File: config.mk
export PLATFORM = ihp-sg13g2
export DESIGN_NAME = bcd_round_seq
export DESIGN_NICKNAME = d
export VERILOG_FILES = /design/src/rtl/bcd_round_seq.sv
export SDC_FILE = /design/constraint.sdc
export NUM_CORES = 1
export LEC_CHECK = 0
export CELL_PAD_IN_SITES_DETAIL_PLACEMENT = 1
export CELL_PAD_IN_SITES_GLOBAL_PLACEMENT = 2
export CORE_ASPECT_RATIO = 0.8
export CORE_MARGIN = 20
export CORE_UTILIZATION = 44
export DETAILED_ROUTE_END_ITERATION = 16
export DONT_BUFFER_PORTS = 1
export MAX_ROUTING_LAYER = Metal4
export PLACE_DENSITY_LB_ADDON = 0.3
export SLEW_MARGIN = 20
export SYNTH_ARGS = -nofsm -noshare
export SYNTH_HDL_FRONTEND = slang
export SYNTH_SLANG_ARGS = --single-unit
File: constraint.sdc
create_clock -name clk -period 2.54 [get_ports clk]
set_clock_uncertainty 0.05 [all_clocks]
set_input_delay 0.254 -clock clk [delete_from_list [all_inputs] [get_ports clk]]
set_output_delay 0.254 -clock clk [all_outputs]
set_load 0.005 [all_outputs]
File: src/rtl/bcd_round_seq.sv
// bcd_round_seq: sequential binary-to-BCD converter with half-up rounding.
// Converts BIN_W-bit binary to 7 BCD digits (shift-add-3, one bit per clock),
// rounds away the last digit to a 1-bit leading digit plus 5 BCD digits,
// saturating at 1_99999, and presents the result on a valid/ready handshake.
// Optional feature macro: BCD_SIGNED_EN (two's complement input, sign on out_neg).
module bcd_round_seq #(
  parameter int unsigned BIN_W = 21
) (
  input  logic             clk,
  input  logic             rst,
  input  logic             in_valid,
  output logic             in_ready,
  input  logic [BIN_W-1:0] in_bin,
  output logic             out_valid,
  input  logic             out_ready,
  output logic             out_hi,
  output logic [19:0]      out_digits,
  output logic             out_ovf,
  output logic             out_neg,
  output logic             busy
);

  localparam int unsigned ACC_W = 28;
  localparam int unsigned DIG_W = 20;
  localparam int unsigned CMP_W = 22;
  localparam int unsigned CNT_W = $clog2(BIN_W + 1);
  localparam logic [CMP_W-1:0] MAX_VAL = CMP_W'(1999999);

  typedef enum logic [1:0] {IDLE, CONV, ROUND, HOLD} state_t;

  state_t           state;
  logic [ACC_W-1:0] acc;
  logic [BIN_W-1:0] shreg;
  logic [CNT_W-1:0] cnt;
  logic             ovf_q;

  logic [BIN_W-1:0] mag_c;
  logic [ACC_W-2:0] acc_adj_c;
  logic [DIG_W-1:0] rnd_digits_c;
  logic             rnd_hi_c;
  logic             rnd_ovf_c;
  logic             carry_c;
  logic [3:0]       nib_c;

  // Magnitude of the incoming value (sign stripped when signed input is enabled).
  always_comb begin
    mag_c = in_bin;
`ifdef BCD_SIGNED_EN
    if (in_bin[BIN_W-1]) begin
      mag_c = ~in_bin + BIN_W'(1);
    end
`endif
  end

  // Add-3 correction on the six low digits; the leading digit never reaches 5 before its last shift.
  always_comb begin
    acc_adj_c = acc[ACC_W-2:0];
    for (int i = 0; i < 6; i++) begin
      if (acc[4*i +: 4] >= 4'd5) begin
        acc_adj_c[4*i +: 4] = acc[4*i +: 4] + 4'd3;
      end
    end
  end

  // Half-up rounding on the last digit with decimal carry and saturation at 1_99999.
  always_comb begin
    carry_c      = (acc[3:0] >= 4'd5);
    nib_c        = 4'd0;
    rnd_digits_c = '0;
    for (int i = 0; i < 5; i++) begin
      nib_c = acc[4 + 4*i +: 4];
      if (carry_c) begin
        if (nib_c == 4'd9) begin
          nib_c = 4'd0;
        end else begin
          nib_c   = nib_c + 4'd1;
          carry_c = 1'b0;
        end
      end
      rnd_digits_c[4*i +: 4] = nib_c;
    end
    rnd_hi_c  = (acc[27:24] != 4'd0);
    rnd_ovf_c = 1'b0;
    if (carry_c) begin
      if (acc[27:24] == 4'd0) begin
        rnd_hi_c = 1'b1;
      end else begin
        rnd_hi_c     = 1'b1;
        rnd_digits_c = 20'h99999;
        rnd_ovf_c    = 1'b1;
      end
    end
    if (ovf_q) begin
      rnd_hi_c     = 1'b1;
      rnd_digits_c = 20'h99999;
      rnd_ovf_c    = 1'b1;
    end
  end

`ifndef BCD_SIGNED_EN
  assign out_neg = 1'b0;
`else
  logic neg_q;
`endif

  // Control FSM with conversion datapath and registered outputs.
  always_ff @(posedge clk) begin
    if (rst) begin
      state      <= IDLE;
      in_ready   <= 1'b1;
      out_valid  <= 1'b0;
      busy       <= 1'b0;
      out_hi     <= 1'b0;
      out_digits <= '0;
      out_ovf    <= 1'b0;
      acc        <= '0;
      shreg      <= '0;
      cnt        <= '0;
      ovf_q      <= 1'b0;
`ifdef BCD_SIGNED_EN
      neg_q      <= 1'b0;
      out_neg    <= 1'b0;
`endif
    end else begin
      case (state)
        IDLE: begin
          if (in_valid) begin
            shreg    <= mag_c;
            acc      <= '0;
            cnt      <= CNT_W'(BIN_W);
            ovf_q    <= (CMP_W'(mag_c) > MAX_VAL);
`ifdef BCD_SIGNED_EN
            neg_q    <= in_bin[BIN_W-1];
`endif
            in_ready <= 1'b0;
            busy     <= 1'b1;
            state    <= CONV;
          end
        end
        CONV: begin
          acc   <= {acc_adj_c, shreg[BIN_W-1]};
          shreg <= {shreg[BIN_W-2:0], 1'b0};
          cnt   <= cnt - CNT_W'(1);
          if (cnt == CNT_W'(1)) begin
            state <= ROUND;
          end
        end
        ROUND: begin
          out_hi     <= rnd_hi_c;
          out_digits <= rnd_digits_c;
          out_ovf    <= rnd_ovf_c;
`ifdef BCD_SIGNED_EN
          out_neg    <= neg_q & (rnd_hi_c | (|rnd_digits_c));
`endif
          out_valid  <= 1'b1;
          busy       <= 1'b0;
          state      <= HOLD;
        end
        HOLD: begin
          if (out_ready) begin
            out_valid <= 1'b0;
            in_ready  <= 1'b1;
            state     <= IDLE;
          end
        end
        default: state <= IDLE;
      endcase
    end
  end

endmodule
==> reports/qor.txt, run 1 <==
Internal Power - 2.83 mW
full die area - 31,900 µm²
Filler Cells Inserted - 1,318
first-pass GRT wire length - 28.5 mm
Ports - 51
WHS - 0.0314 ns
clock buffer depth - 2
Mapped Cells - 562
largest net degree at the start of global routing - 23
DRT iter0 DRCs - 231
clock sinks - 82
die height - 164 µm
WL final - 18.1 mm
clock root cell - buf_8
final hold violations - 0
# H-tree levels - 4
Fmax - 627 MHz
count of cell types in the netlist - 38
antenna violations before repair - 0
DR top layer - Metal4
Util after Layout - 51.8%
total CTS buffers - 17
cells resized by post-CTS repair - 0
Crit. End Element - flip-flop
headroom to the max-slew limit - 84.7%
VDD IR max - 4.86 mV
Reg power frac - 53.5%
maximum fanout along the worst path - 8
n_taps - 0
Worst Hold Class - input port to flip-flop
wire length per cell - 26.8 µm
multi-input logic area - 3660 µm²
CP Launch Type - flip-flop
critical path class - flip-flop to flip-flop
Crit path arrival time - 1.72 ns
static leakage - 536 nW
Power per Cell Area - 355 nW/µm²
hold path cells - 2
Worst-Skew Late Latency - 0.30 ns
fin crit period - 1.59 ns
synthesized area per cell - 15.0 µm²
Power Total - 3.44 mW
combinational cell fraction of total power - 5.6%
dominant synthesized flop cell - dfrbpq_1
Via-to-Cell Ratio - 5.95
grt ovf - 0
register area share after synthesis - 47.6%
FF+latch count, synth - 82
status - finished, violations left
GRT Util Overall - 11.0%
RD Place Congestion - 0.616
Setup-failing EPs final - 0
diodes inserted - 0
pins over their fanout limit - 1
1st-pass router iterations - 4
Tcrit/Tclk final - 62.8%
Syn. warnings - 1
clock share of power - 40.9%
max cap viols - 0
hold-fix buffers at CTS - 3
Cells after DPL - 632
Antenna Nets Post-Route - 0
register area - 4020 µm²
RSZ-0062 raised after global routing - false
area delta synth->final - 14.8%
switch share - 17.7%
Slew @ Worst Pin - 0.383 ns
failing checks - max-fanout violations
Metal3 WL - 8.21 mm
CTS tree - built
Slew Viols, Final - 0
setup bufs post-CTS - 0
DP HPWL - 12.9 mm
detailed-route DRC error count - 0
Req. time, crit path - 2.66 ns
Starting Density - 45.2%
# nets final - 689
Worst Reg-to-Reg Cells - 9
vias in the first global route - 4,208
Vias - 4,019
mapped cell area - 8440 µm²
Placeable Area - 18,700 µm²
Die W - 195 µm
cell row count - 32
sw power - 611 µW
setup tns final - 0 ns
Metal4 wire length - 286 µm
wire length on Metal2 - 9.64 mm
Port-buffer cells - 0
Final Non-Filler Cells - 676
share of layout cells above drive strength 1 - 4.14%
Reg clk slew, reported paths - 0.03 ns
==> state kept, by name, indices dropped and copies added (netlist names) <==
signal and cells:
out_ovf 1, cnt 5, acc 28, shreg 21, out_digits 20, in_ready 1
busy 1, out_hi 1, out_valid 1, state 2, ovf_q 1
==> placed cells by master (no fill, tap or decap), types with 4 or more instances in the layout <==
cell	instances
dfrbpq_1	82
tiehi	82
nor2_1	71
nand2_1	68
a21oi_1	67
o21ai_1	59
buf_1	51
inv_1	40
a22oi_1	32
nand3_1	16
buf_16	16
nor3_1	15
xnor2_1	11
nand2b_1	10
a221oi_1	6
xor2_1	6
nor2b_1	5
a21o_1	5
nor4_1	4
==> Yosys cell counts, types with 2 or more instances <==
cell type,count,area (µm²)
nand2b_1,10,90.7
nor3_1,15,136
inv_1,26,142
nor2b_1,5,45.4
nand3_1,16,145
a221oi_1,6,87.1
nor2_1,71,515
a21oi_1,67,608
buf_8,7,165
a21o_1,5,63.5
and3_1,2,25.4
a22oi_1,32,347
buf_1,29,210
xnor2_1,11,160
nor4_1,4,43.5
dfrbpq_1,82,4020
nand2b_2,3,43.5
buf_4,5,72.6
mux2_1,3,54.4
nand4_1,3,32.7
buf_2,12,109
xor2_1,6,87.1
o21ai_1,59,535
nand2_1,68,494
a21oi_2,2,29.0
==> power groups by stage <==
stage / registers (mW) / logic, mW / clock network (mW)
4_1_cts: 1.84 / 0.187 / 1.43
3_5_place_dp: 1.86 / 0.174 / 0
3_3_place_gp: 1.86 / 0.168 / 0
6_report: 1.84 / 0.193 / 1.41
2_1_floorplan: 1.85 / 0.137 / 0
5_1_grt: 1.85 / 0.221 / 1.49
==> metal layers <==
layer | vias to the layer above | GRT usage [%]
Metal3 | 58 | 12.5
Metal2 | 1853 | 19.7
Metal5 | - | -
Metal4 | 0 | 0.0576
Metal1 | 2108 | -
==> final timing paths <==
check	to	slack, ns	from
worst max-delay path	shreg[10]$_SDFFE_PP0P_	0.95	state[1]$_SDFFE_PP0P_
worst max register to register	shreg[10]$_SDFFE_PP0P_	0.95	state[1]$_SDFFE_PP0P_
worst min register to register	out_digits[6]$_SDFFE_PP0P_	0.25	out_digits[6]$_SDFFE_PP0P_
worst min-delay path	shreg[0]$_SDFFE_PP0P_	0.03	in_bin[0]
==> per-stage QoR <==
stage / cell area (µm²) / setup WS [ns]
5_1_grt: 9690 / 0.773
2_1_floorplan: 9030 / 1.33
4_1_cts: 9620 / 0.937
3_5_place_dp: 8740 / 0.951
6_report: 9690 / 0.945
3_3_place_gp: 8740 / 0.914
==> worst max-delay path, cell delays in order, from the launching register on <==
cell and delay (ns):
dfrbpq_1 0.17, inv_1 0.09, buf_1 0.16, nand2_1 0.31, buf_2 0.22, buf_1 0.17
nand2_1 0.07, a21oi_1 0.07, a21oi_1 0.11, nor2_1 0.06
==> area by class of cell <==
type / instances / area share [%]
Sequential cell: 82 / 41.5
Timing Repair Buffer: 56 / 4.51
Clock inverter: 14 / 0.786
Clock buffer: 17 / 7.73
Inverter: 27 / 1.54
Tie cell: 83 / 6.22
Multi-Input combinational cell: 397 / 37.8
==> logic make-up after synthesis <==
group,count (synthesis),synth area share (%)
XOR/XNOR,17,2.92
AO/OA/AOI/OAI,171,19.8
buffers and inverters,81,8.90
AND/OR/NAND/NOR,206,20.0
flip-flops,82,47.6
other,2,0.172
multiplexers,3,0.645
(Power assumes the default switching activity.)
==> run 2, diff against run 1 <==
--- a/config.mk
+++ b/config.mk
@@ -9,7 +9,7 @@
 export CELL_PAD_IN_SITES_GLOBAL_PLACEMENT = 2
 export CORE_ASPECT_RATIO = 0.8
 export CORE_MARGIN = 20
-export CORE_UTILIZATION = 44
+export CORE_UTILIZATION = 41
 export DETAILED_ROUTE_END_ITERATION = 16
 export DONT_BUFFER_PORTS = 1
 export MAX_ROUTING_LAYER = Metal4
==> constraint.sdc (replaced) <==
create_clock -name clk -period 1.5 [get_ports clk]
set_clock_uncertainty 0.05 [all_clocks]
set_input_delay 0.15 -clock clk [delete_from_list [all_inputs] [get_ports clk]]
set_output_delay 0.15 -clock clk [all_outputs]
set_load 0.005 [all_outputs]
==> run 2 against run 1 <==
The flow still finishes with violations (max-fanout violations). Critical path depth decreased by 3. Power rose by 71%. Clock power up 69%. Highest routed layer unchanged.
==> reports/qor.txt, run 2 (synthesized netlist as in run 1, its figures left out) <==
Ports - 51 (unchanged)
Slew @ Worst Pin - 0.301 ns (-0.0817 ns)
cell family with most CP delay - compound AO/OA/AOI/OAI gates
CP Launch Type - flip-flop
Worst Path Buf+Inv - 0 (-4)
Area after DPL - 8920 µm² (+2.1%)
Via-to-Cell Ratio - 5.81 (-2.3%)
setup tns final - 0 ns (unchanged)
DP HPWL - 13.4 mm (+3.6%)
WL final - 18.7 mm (+2.8%)
Req. time, crit path - 1.62 ns (-1.04 ns)
number of flip-flops in the largest register - 28 (unchanged)
n_taps - 0 (unchanged)
Antenna Nets Post-Route - 0 (unchanged)
max incr delay on CP - 0.31 ns (about the same)
Worst Reg-to-Reg Cells - 6 (-3)
Biggest register - acc
Fmax - 699 MHz (+12%)
area delta synth->final - 20.7%
RD Place Congestion - 0.582 (-5.6%)
status - finished, violations left
reg-to-reg startpoint - acc[0]$_SDFFE_PP0P_
Setup-failing EPs final - 0 (unchanged)
antenna violations before repair - 0 (unchanged)
register area - 4020 µm² (unchanged)
DRT iter0 DRCs - 209 (-9.5%)
share of layout cells above drive strength 1 - 5.34% (+1.2 points)
Die W - 200 µm (+2.9%)
clock root cell - buf_8
Cell Chain, Critical Path - o21ai_1 -> a21oi_2 -> nand4_1 -> a21o_1 -> a22oi_1 -> a21oi_1
Port-buffer cells - 0 (unchanged)
diodes inserted - 0 (unchanged)
pins over their fanout limit - 1 (unchanged)
# nets final - 724 (+5.1%)
worst min-delay path startpoint - in_bin[1]
wire length per cell - 26.2 µm (-2.2%)
Util after Layout - 51.1% (-0.73 points)
VDD IR max - 8.37 mV (+72%)
grt ovf - 0 (unchanged)
final hold violations - 0 (unchanged)
cell count along the critical path - 6 (-3)
clock buffer depth - 2 (unchanged)
GRT Util Overall - 10.5% (-0.43 points)
# H-tree levels - 4 (unchanged)
Worst Hold Class - input port to flip-flop
total CTS buffers - 17 (unchanged)
Worst-Skew Late Latency - 0.30 ns (about the same)
critical path class - flip-flop to flip-flop
Tcrit/Tclk final - 95.3% (+33 points)
full die area - 33,700 µm² (+5.6%)
Vias - 4,128 (+2.7%)
1st-pass router iterations - 4 (unchanged)
max cap viols - 0 (unchanged)
CTS tree - built
pre-CTS WS - 0.118 ns (-0.833 ns)
slowest CP cell - nand4_1
Filler Cells Inserted - 1,399 (+6.1%)
biggest regs - acc: 28 flops, shreg: 21 flops, out_digits: 20 flops
vias in the first global route - 4,450 (+5.8%)
multi-input logic area - 3660 µm² (about the same)
Crit. End Element - flip-flop
static leakage - 594 nW (+11%)
largest net degree at the start of global routing - 58 (+150%)
setup ws final - 0.0703 ns (-0.875 ns)
Slew Viols, Final - 0 (unchanged)
detailed-route DRC error count - 0 (unchanged)
crit path launch - acc[0]$_SDFFE_PP0P_
cell row count - 33 (+3.1%)
design area - 10,200 µm² (+5.1%)
Power Total - 5.89 mW (+71%)
Cells after DPL - 648 (+2.5%)
Crit path arrival time - 1.55 ns (-0.17 ns)
Starting Density - 42.3% (-2.8 points)
hold path cells - 4 (+2)
clock sinks - 82 (unchanged)
headroom to the max-slew limit - 88.0% (+3.3 points)
maximum fanout along the worst path - 6 (-2)
fin crit period - 1.43 ns (-0.165 ns)
Final Non-Filler Cells - 711 (+5.2%)
Power per Cell Area - 578 nW/µm² (+63%)
Placeable Area - 19,900 µm² (+6.6%)
die height - 168 µm (+2.7%)
first-pass GRT wire length - 29.7 mm (+4.2%)
Reg clk slew, reported paths - 0.03 ns (about the same)
WHS - 0.00504 ns (-0.0263 ns)
failing checks - max-fanout violations
most frequent cells in the layout - 82 x dfrbpq_1, 82 x tiehi, 71 x nor2_1
-- run 2: metal layers --
layer   up-vias  GRT usage [%]  wire (µm)
Metal5        -              -          0
Metal2     1893           19.3      10400
Metal1     2184              -          -
Metal3       51           11.8       7930
Metal4        0          0.170        289
-- run 2: worst paths after layout --
| path | endpoint | slack [ns] |
|---|---|---|
| hold reg to reg | out_digits[6]$_SDFFE_PP0P_ | 0.24 |
| hold / removal | shreg[1]$_SDFFE_PP0P_ | 0.005 |
| setup reg to reg | out_digits[15]$_SDFFE_PP0P_ | 0.07 |
| setup / recovery | out_digits[15]$_SDFFE_PP0P_ | 0.07 |
-- run 2: layout make-up --
cell class / count / area share (%)
multi-input cells: 397 / 35.9
clock inverters: 14 / 0.748
tie cells: 83 / 5.91
inverters: 27 / 1.46
flip-flops and latches: 82 / 39.4
clock buffers: 17 / 7.35
repair buffers: 91 / 9.17
-- run 2: what timing repair did --
| item | in CTS | in global routing |
|---|---|---|
| endpoints found under the setup margin | 0 | 2 |
| hold buffers | 21 | 0 |
| hold endpoints to repair | 61 | 0 |
| setup buffers | 0 | 1 |
| resized for setup | 0 | 1 |
-- run 2: worst reg2reg max path, stage by stage, from the launching register on --
cell      delay, ns
dfrbpq_1       0.24
o21ai_1        0.16
a21oi_2        0.19
nand4_1        0.31
a21o_1         0.18
a22oi_1        0.09
a21oi_1        0.08
-- run 2: report_power, final --
| part | switching, mW | internal [mW] |
|---|---|---|
| Clock | 0.759 | 1.62 |
| Sequential | 0.0424 | 3.07 |
| Combinational | 0.241 | 0.150 |
==> run 3, diff against run 2 <==
--- a/config.mk
+++ b/config.mk
@@ -5,11 +5,12 @@
 export SDC_FILE = /design/constraint.sdc
 export NUM_CORES = 1
 export LEC_CHECK = 0
+export ABC_AREA = 1
 export CELL_PAD_IN_SITES_DETAIL_PLACEMENT = 1
 export CELL_PAD_IN_SITES_GLOBAL_PLACEMENT = 2
 export CORE_ASPECT_RATIO = 0.8
 export CORE_MARGIN = 20
-export CORE_UTILIZATION = 41
+export CORE_UTILIZATION = 40
 export DETAILED_ROUTE_END_ITERATION = 16
 export DONT_BUFFER_PORTS = 1
 export MAX_ROUTING_LAYER = Metal4
==> run 3 against run 2 <==
The flow finishes with violations (negative hold slack, max-fanout violations). Combinational power up 30%. Die area fell by 2.5%. Clock-buffer cell count unchanged. Wire length shrank 6.3%. Setup slack improved by 0.017 ns. Power is 3.9% higher. Flip-flop and latch count unchanged. Largest cell class unchanged. Largest power group unchanged.
==> reports/qor.txt, run 3 <==
status - finished, violations left
failing checks - negative hold slack, max-fanout violations
headroom to the max-slew limit - 67.2% (-21 points)
DP HPWL - 12.8 mm (-4.3%)
CTS tree - built
Crit path arrival time - 1.54 ns (about the same)
clock buffer depth - 2 (unchanged)
Port-buffer cells - 0 (unchanged)
multiplexer share of the synthesized area - 0% (-0.64 points)
biggest regs - acc: 28 flops, shreg: 21 flops, out_digits: 20 flops
first-pass GRT wire length - 27.7 mm (-6.9%)
DR top layer - Metal4
dominant cells by area after synthesis - dfrbpq_1 50%, a21oi_1 10%, nand2_1 6.9%
detailed-route DRC error count - 0 (unchanged)
clock root cell - buf_8
Reg clk slew, reported paths - 0.03 ns (about the same)
grt ovf - 0 (unchanged)
Ports - 51 (unchanged)
Starting Density - 41.9% (-0.48 points)
Vias - 3,957 (-4.1%)
Util after Layout - 52.3% (+1.2 points)
Biggest register - acc
critical path class - flip-flop to flip-flop
register area share after synthesis - 50.4% (+2.8 points)
worst min-delay path startpoint - rst
Syn. warnings - 1 (unchanged)
count of cell types in the netlist - 28 (-26%)
cell row count - 32 (-3.0%)
pre-CTS WS - 0.0526 ns (-0.0657 ns)
Cell Chain, Critical Path - inv_4 -> nand2_2 -> nand2_2 -> nand2_2 -> nand3_1 -> nor3_2 -> nand3_1 -> nand2_1 -> o21ai_1 -> buf_2 -> a21oi_1
WL final - 17.5 mm (-6.3%)
n_taps - 0 (unchanged)
crit path launch - acc[1]$_SDFFE_PP0P_
clock sinks - 82 (unchanged)
Metal4 wire length - 162 µm (-44%)
1st-pass router iterations - 4 (unchanged)
maximum fanout along the worst path - 5 (-1)
final hold violations - 3 (+3)
Slew Viols, Final - 0 (unchanged)
top cells by count, synth - 89 x a21oi_1, 82 x dfrbpq_1, 76 x nand2_1
design area - 9950 µm² (-2.3%)
Via-to-Cell Ratio - 5.63 (-3.1%)
wire length on Metal2 - 9.51 mm (-8.9%)
most common cell after layout, fill and taps aside - a21oi_1
simple-gate area share of the yosys netlist - 19.6% (-0.39 points)
total CTS buffers - 17 (unchanged)
dominant synthesized flop cell - dfrbpq_1
XOR/XNOR Fraction of Synth Area - 2.00% (-0.92 points)
Filler Cells Inserted - 1,321 (-5.6%)
Power per Cell Area - 615 nW/µm² (+6.4%)
# nets final - 716 (-1.1%)
post-synth top area share - 50.4% (+2.8 points)
Metal3 WL - 7.81 mm (-1.6%)
slowest CP cell - dfrbpq_1
fin crit period - 1.41 ns (-0.0166 ns)
most frequent cells in the layout - 89 x a21oi_1, 82 x tiehi, 78 x dfrbpq_1
cell mode on critical path - nand2_2
# H-tree levels - 4 (unchanged)
Crit. End Element - flip-flop
number of flip-flops in the largest register - 28 (unchanged)
Power Total - 6.12 mW (+3.9%)
Tcrit/Tclk final - 94.2% (-1.1 points)
synthesized area per cell - 14.7 µm² (-2.4%)
antenna violations before repair - 0 (unchanged)
Worst Path Buf+Inv - 2 (+2)
VDD IR max - 7.01 mV (-16%)
vias in the first global route - 4,239 (-4.7%)
Placeable Area - 19,000 µm² (-4.5%)
Req. time, crit path - 1.63 ns (about the same)
FF+latch count, synth - 82 (unchanged)
static leakage - 552 nW (-7.0%)
largest net degree at the start of global routing - 46 (-21%)
Slew @ Worst Pin - 0.823 ns (+0.522 ns)
wire length per cell - 24.9 µm (-5.2%)
area delta synth->final - 24.8%
share of layout cells above drive strength 1 - 8.25% (+2.9 points)
Area after DPL - 8650 µm² (-3.0%)
WHS - -0.0115 ns (-0.0165 ns)
Worst Hold Class - input port to flip-flop
top-count cell post-synth - a21oi_1
Worst-Skew Late Latency - 0.30 ns (about the same)
full die area - 32,900 µm² (-2.5%)
cell family with most CP delay - simple AND/OR/NAND/NOR gates
mapped cell area - 7970 µm² (-5.6%)
Mapped Cells - 544 (-3.2%)
complex-gate fraction of the synthesized area - 20.3% (+0.56 points)
Die W - 198 µm (-1.3%)
max cap viols - 0 (unchanged)
CP Launch Type - flip-flop
pins over their fanout limit - 2 (+1)
setup ws final - 0.0868 ns (+0.0166 ns)
Antenna Nets Post-Route - 0 (unchanged)
die height - 166 µm (-1.2%)
Fmax - 708 MHz (+1.2%)
Yosys top cell by area - dfrbpq_1
RD Place Congestion - 0.610 (+4.9%)
diodes inserted - 0 (unchanged)
main combinational cell family by area after synthesis - compound AO/OA/AOI/OAI gates
max incr delay on CP - 0.21 ns (-0.10 ns)
reg-to-reg startpoint - acc[1]$_SDFFE_PP0P_
DRT iter0 DRCs - 243 (+16%)
GRT Util Overall - 10.1% (-0.47 points)
Setup-failing EPs final - 0 (unchanged)
==> run 3: cell types whose count changed after synthesis, sizes merged, moves of 5 or more <==
cell    change
nand2      +11
buf        -22
a22oi      -22
a221oi      -5
nand3      +12
nor2       -28
nor3        -9
nor2b      +10
xor2        -6
a21oi      +29
inv        +30
nand2b      -8
==> run 3: power breakdown <==
part,total [mW],internal [mW],switching (mW)
sequential,3.23,3.16,0.0713
clock,2.38,1.62,0.752
combinational,0.508,0.174,0.334
==> run 3: routing by layer <==
metal	up-vias	track usage [%]
Metal1	2105	-
Metal3	37	11.7
Metal4	0	0
Metal5	-	-
Metal2	1815	18.1
==> run 3: area by class of cell <==
cell class / count / area, µm² / share of cell area, %
flip-flops and latches: 82 / 4020 / 40.4
tie cells: 83 / 602 / 6.05
clock buffers: 17 / 749 / 7.53
clock inverters: 14 / 76.2 / 0.766
inverters: 57 / 336 / 3.37
repair buffers: 79 / 806 / 8.09
multi-input cells: 371 / 3360 / 33.7
==> run 3: path summary, 6_finish.rpt <==
check / endpoint / slack (ns) / cells past startpoint
worst max-delay path: out_digits[15]$_SDFFE_PP0P_ / 0.09 / 11
worst min-delay path: shreg[5]$_SDFFE_PP0P_ / -0.01 / 3
worst max register to register: out_digits[15]$_SDFFE_PP0P_ / 0.09 / 11
worst min register to register: out_digits[14]$_SDFFE_PP0P_ / 0.26 / 2
==> run 3: worst reg2reg max path, stage delays in order (launching register included) <==
cell and delay (ns):
dfrbpq_1 0.21, inv_4 0.04, nand2_2 0.05, nand2_2 0.07
nand2_2 0.07, nand3_1 0.17, nor3_2 0.15, nand3_1 0.11
nand2_1 0.06, o21ai_1 0.10, buf_2 0.15, a21oi_1 0.08
==> run 3: metrics by stage <==
step / instances / setup TNS (ns)
after floorplan: 625 / 0
after global placement: 641 / 0
after detailed placement: 641 / 0
after CTS: 687 / 0
after global routing: 703 / -0.141
final: 703 / 0
==> run 3: repair_timing <==
action / 4_1_cts / 5_1_grt
hold buffers: 15 / 8
setup buffers: 0 / 8
endpoints found under the hold margin: 55 / 39
gates resized for setup: 0 / 15
endpoints found under the setup margin: 0 / 13
==> run 3: cell families (layout without fill, tap and decap cells) <==
logic type,Yosys count,count (layout)
AO/OA/AOI/OAI,170,170
XOR/XNOR,11,11
buffers and inverters,89,167
flip-flops,82,82
other,2,83
AND/OR/NAND/NOR,190,190
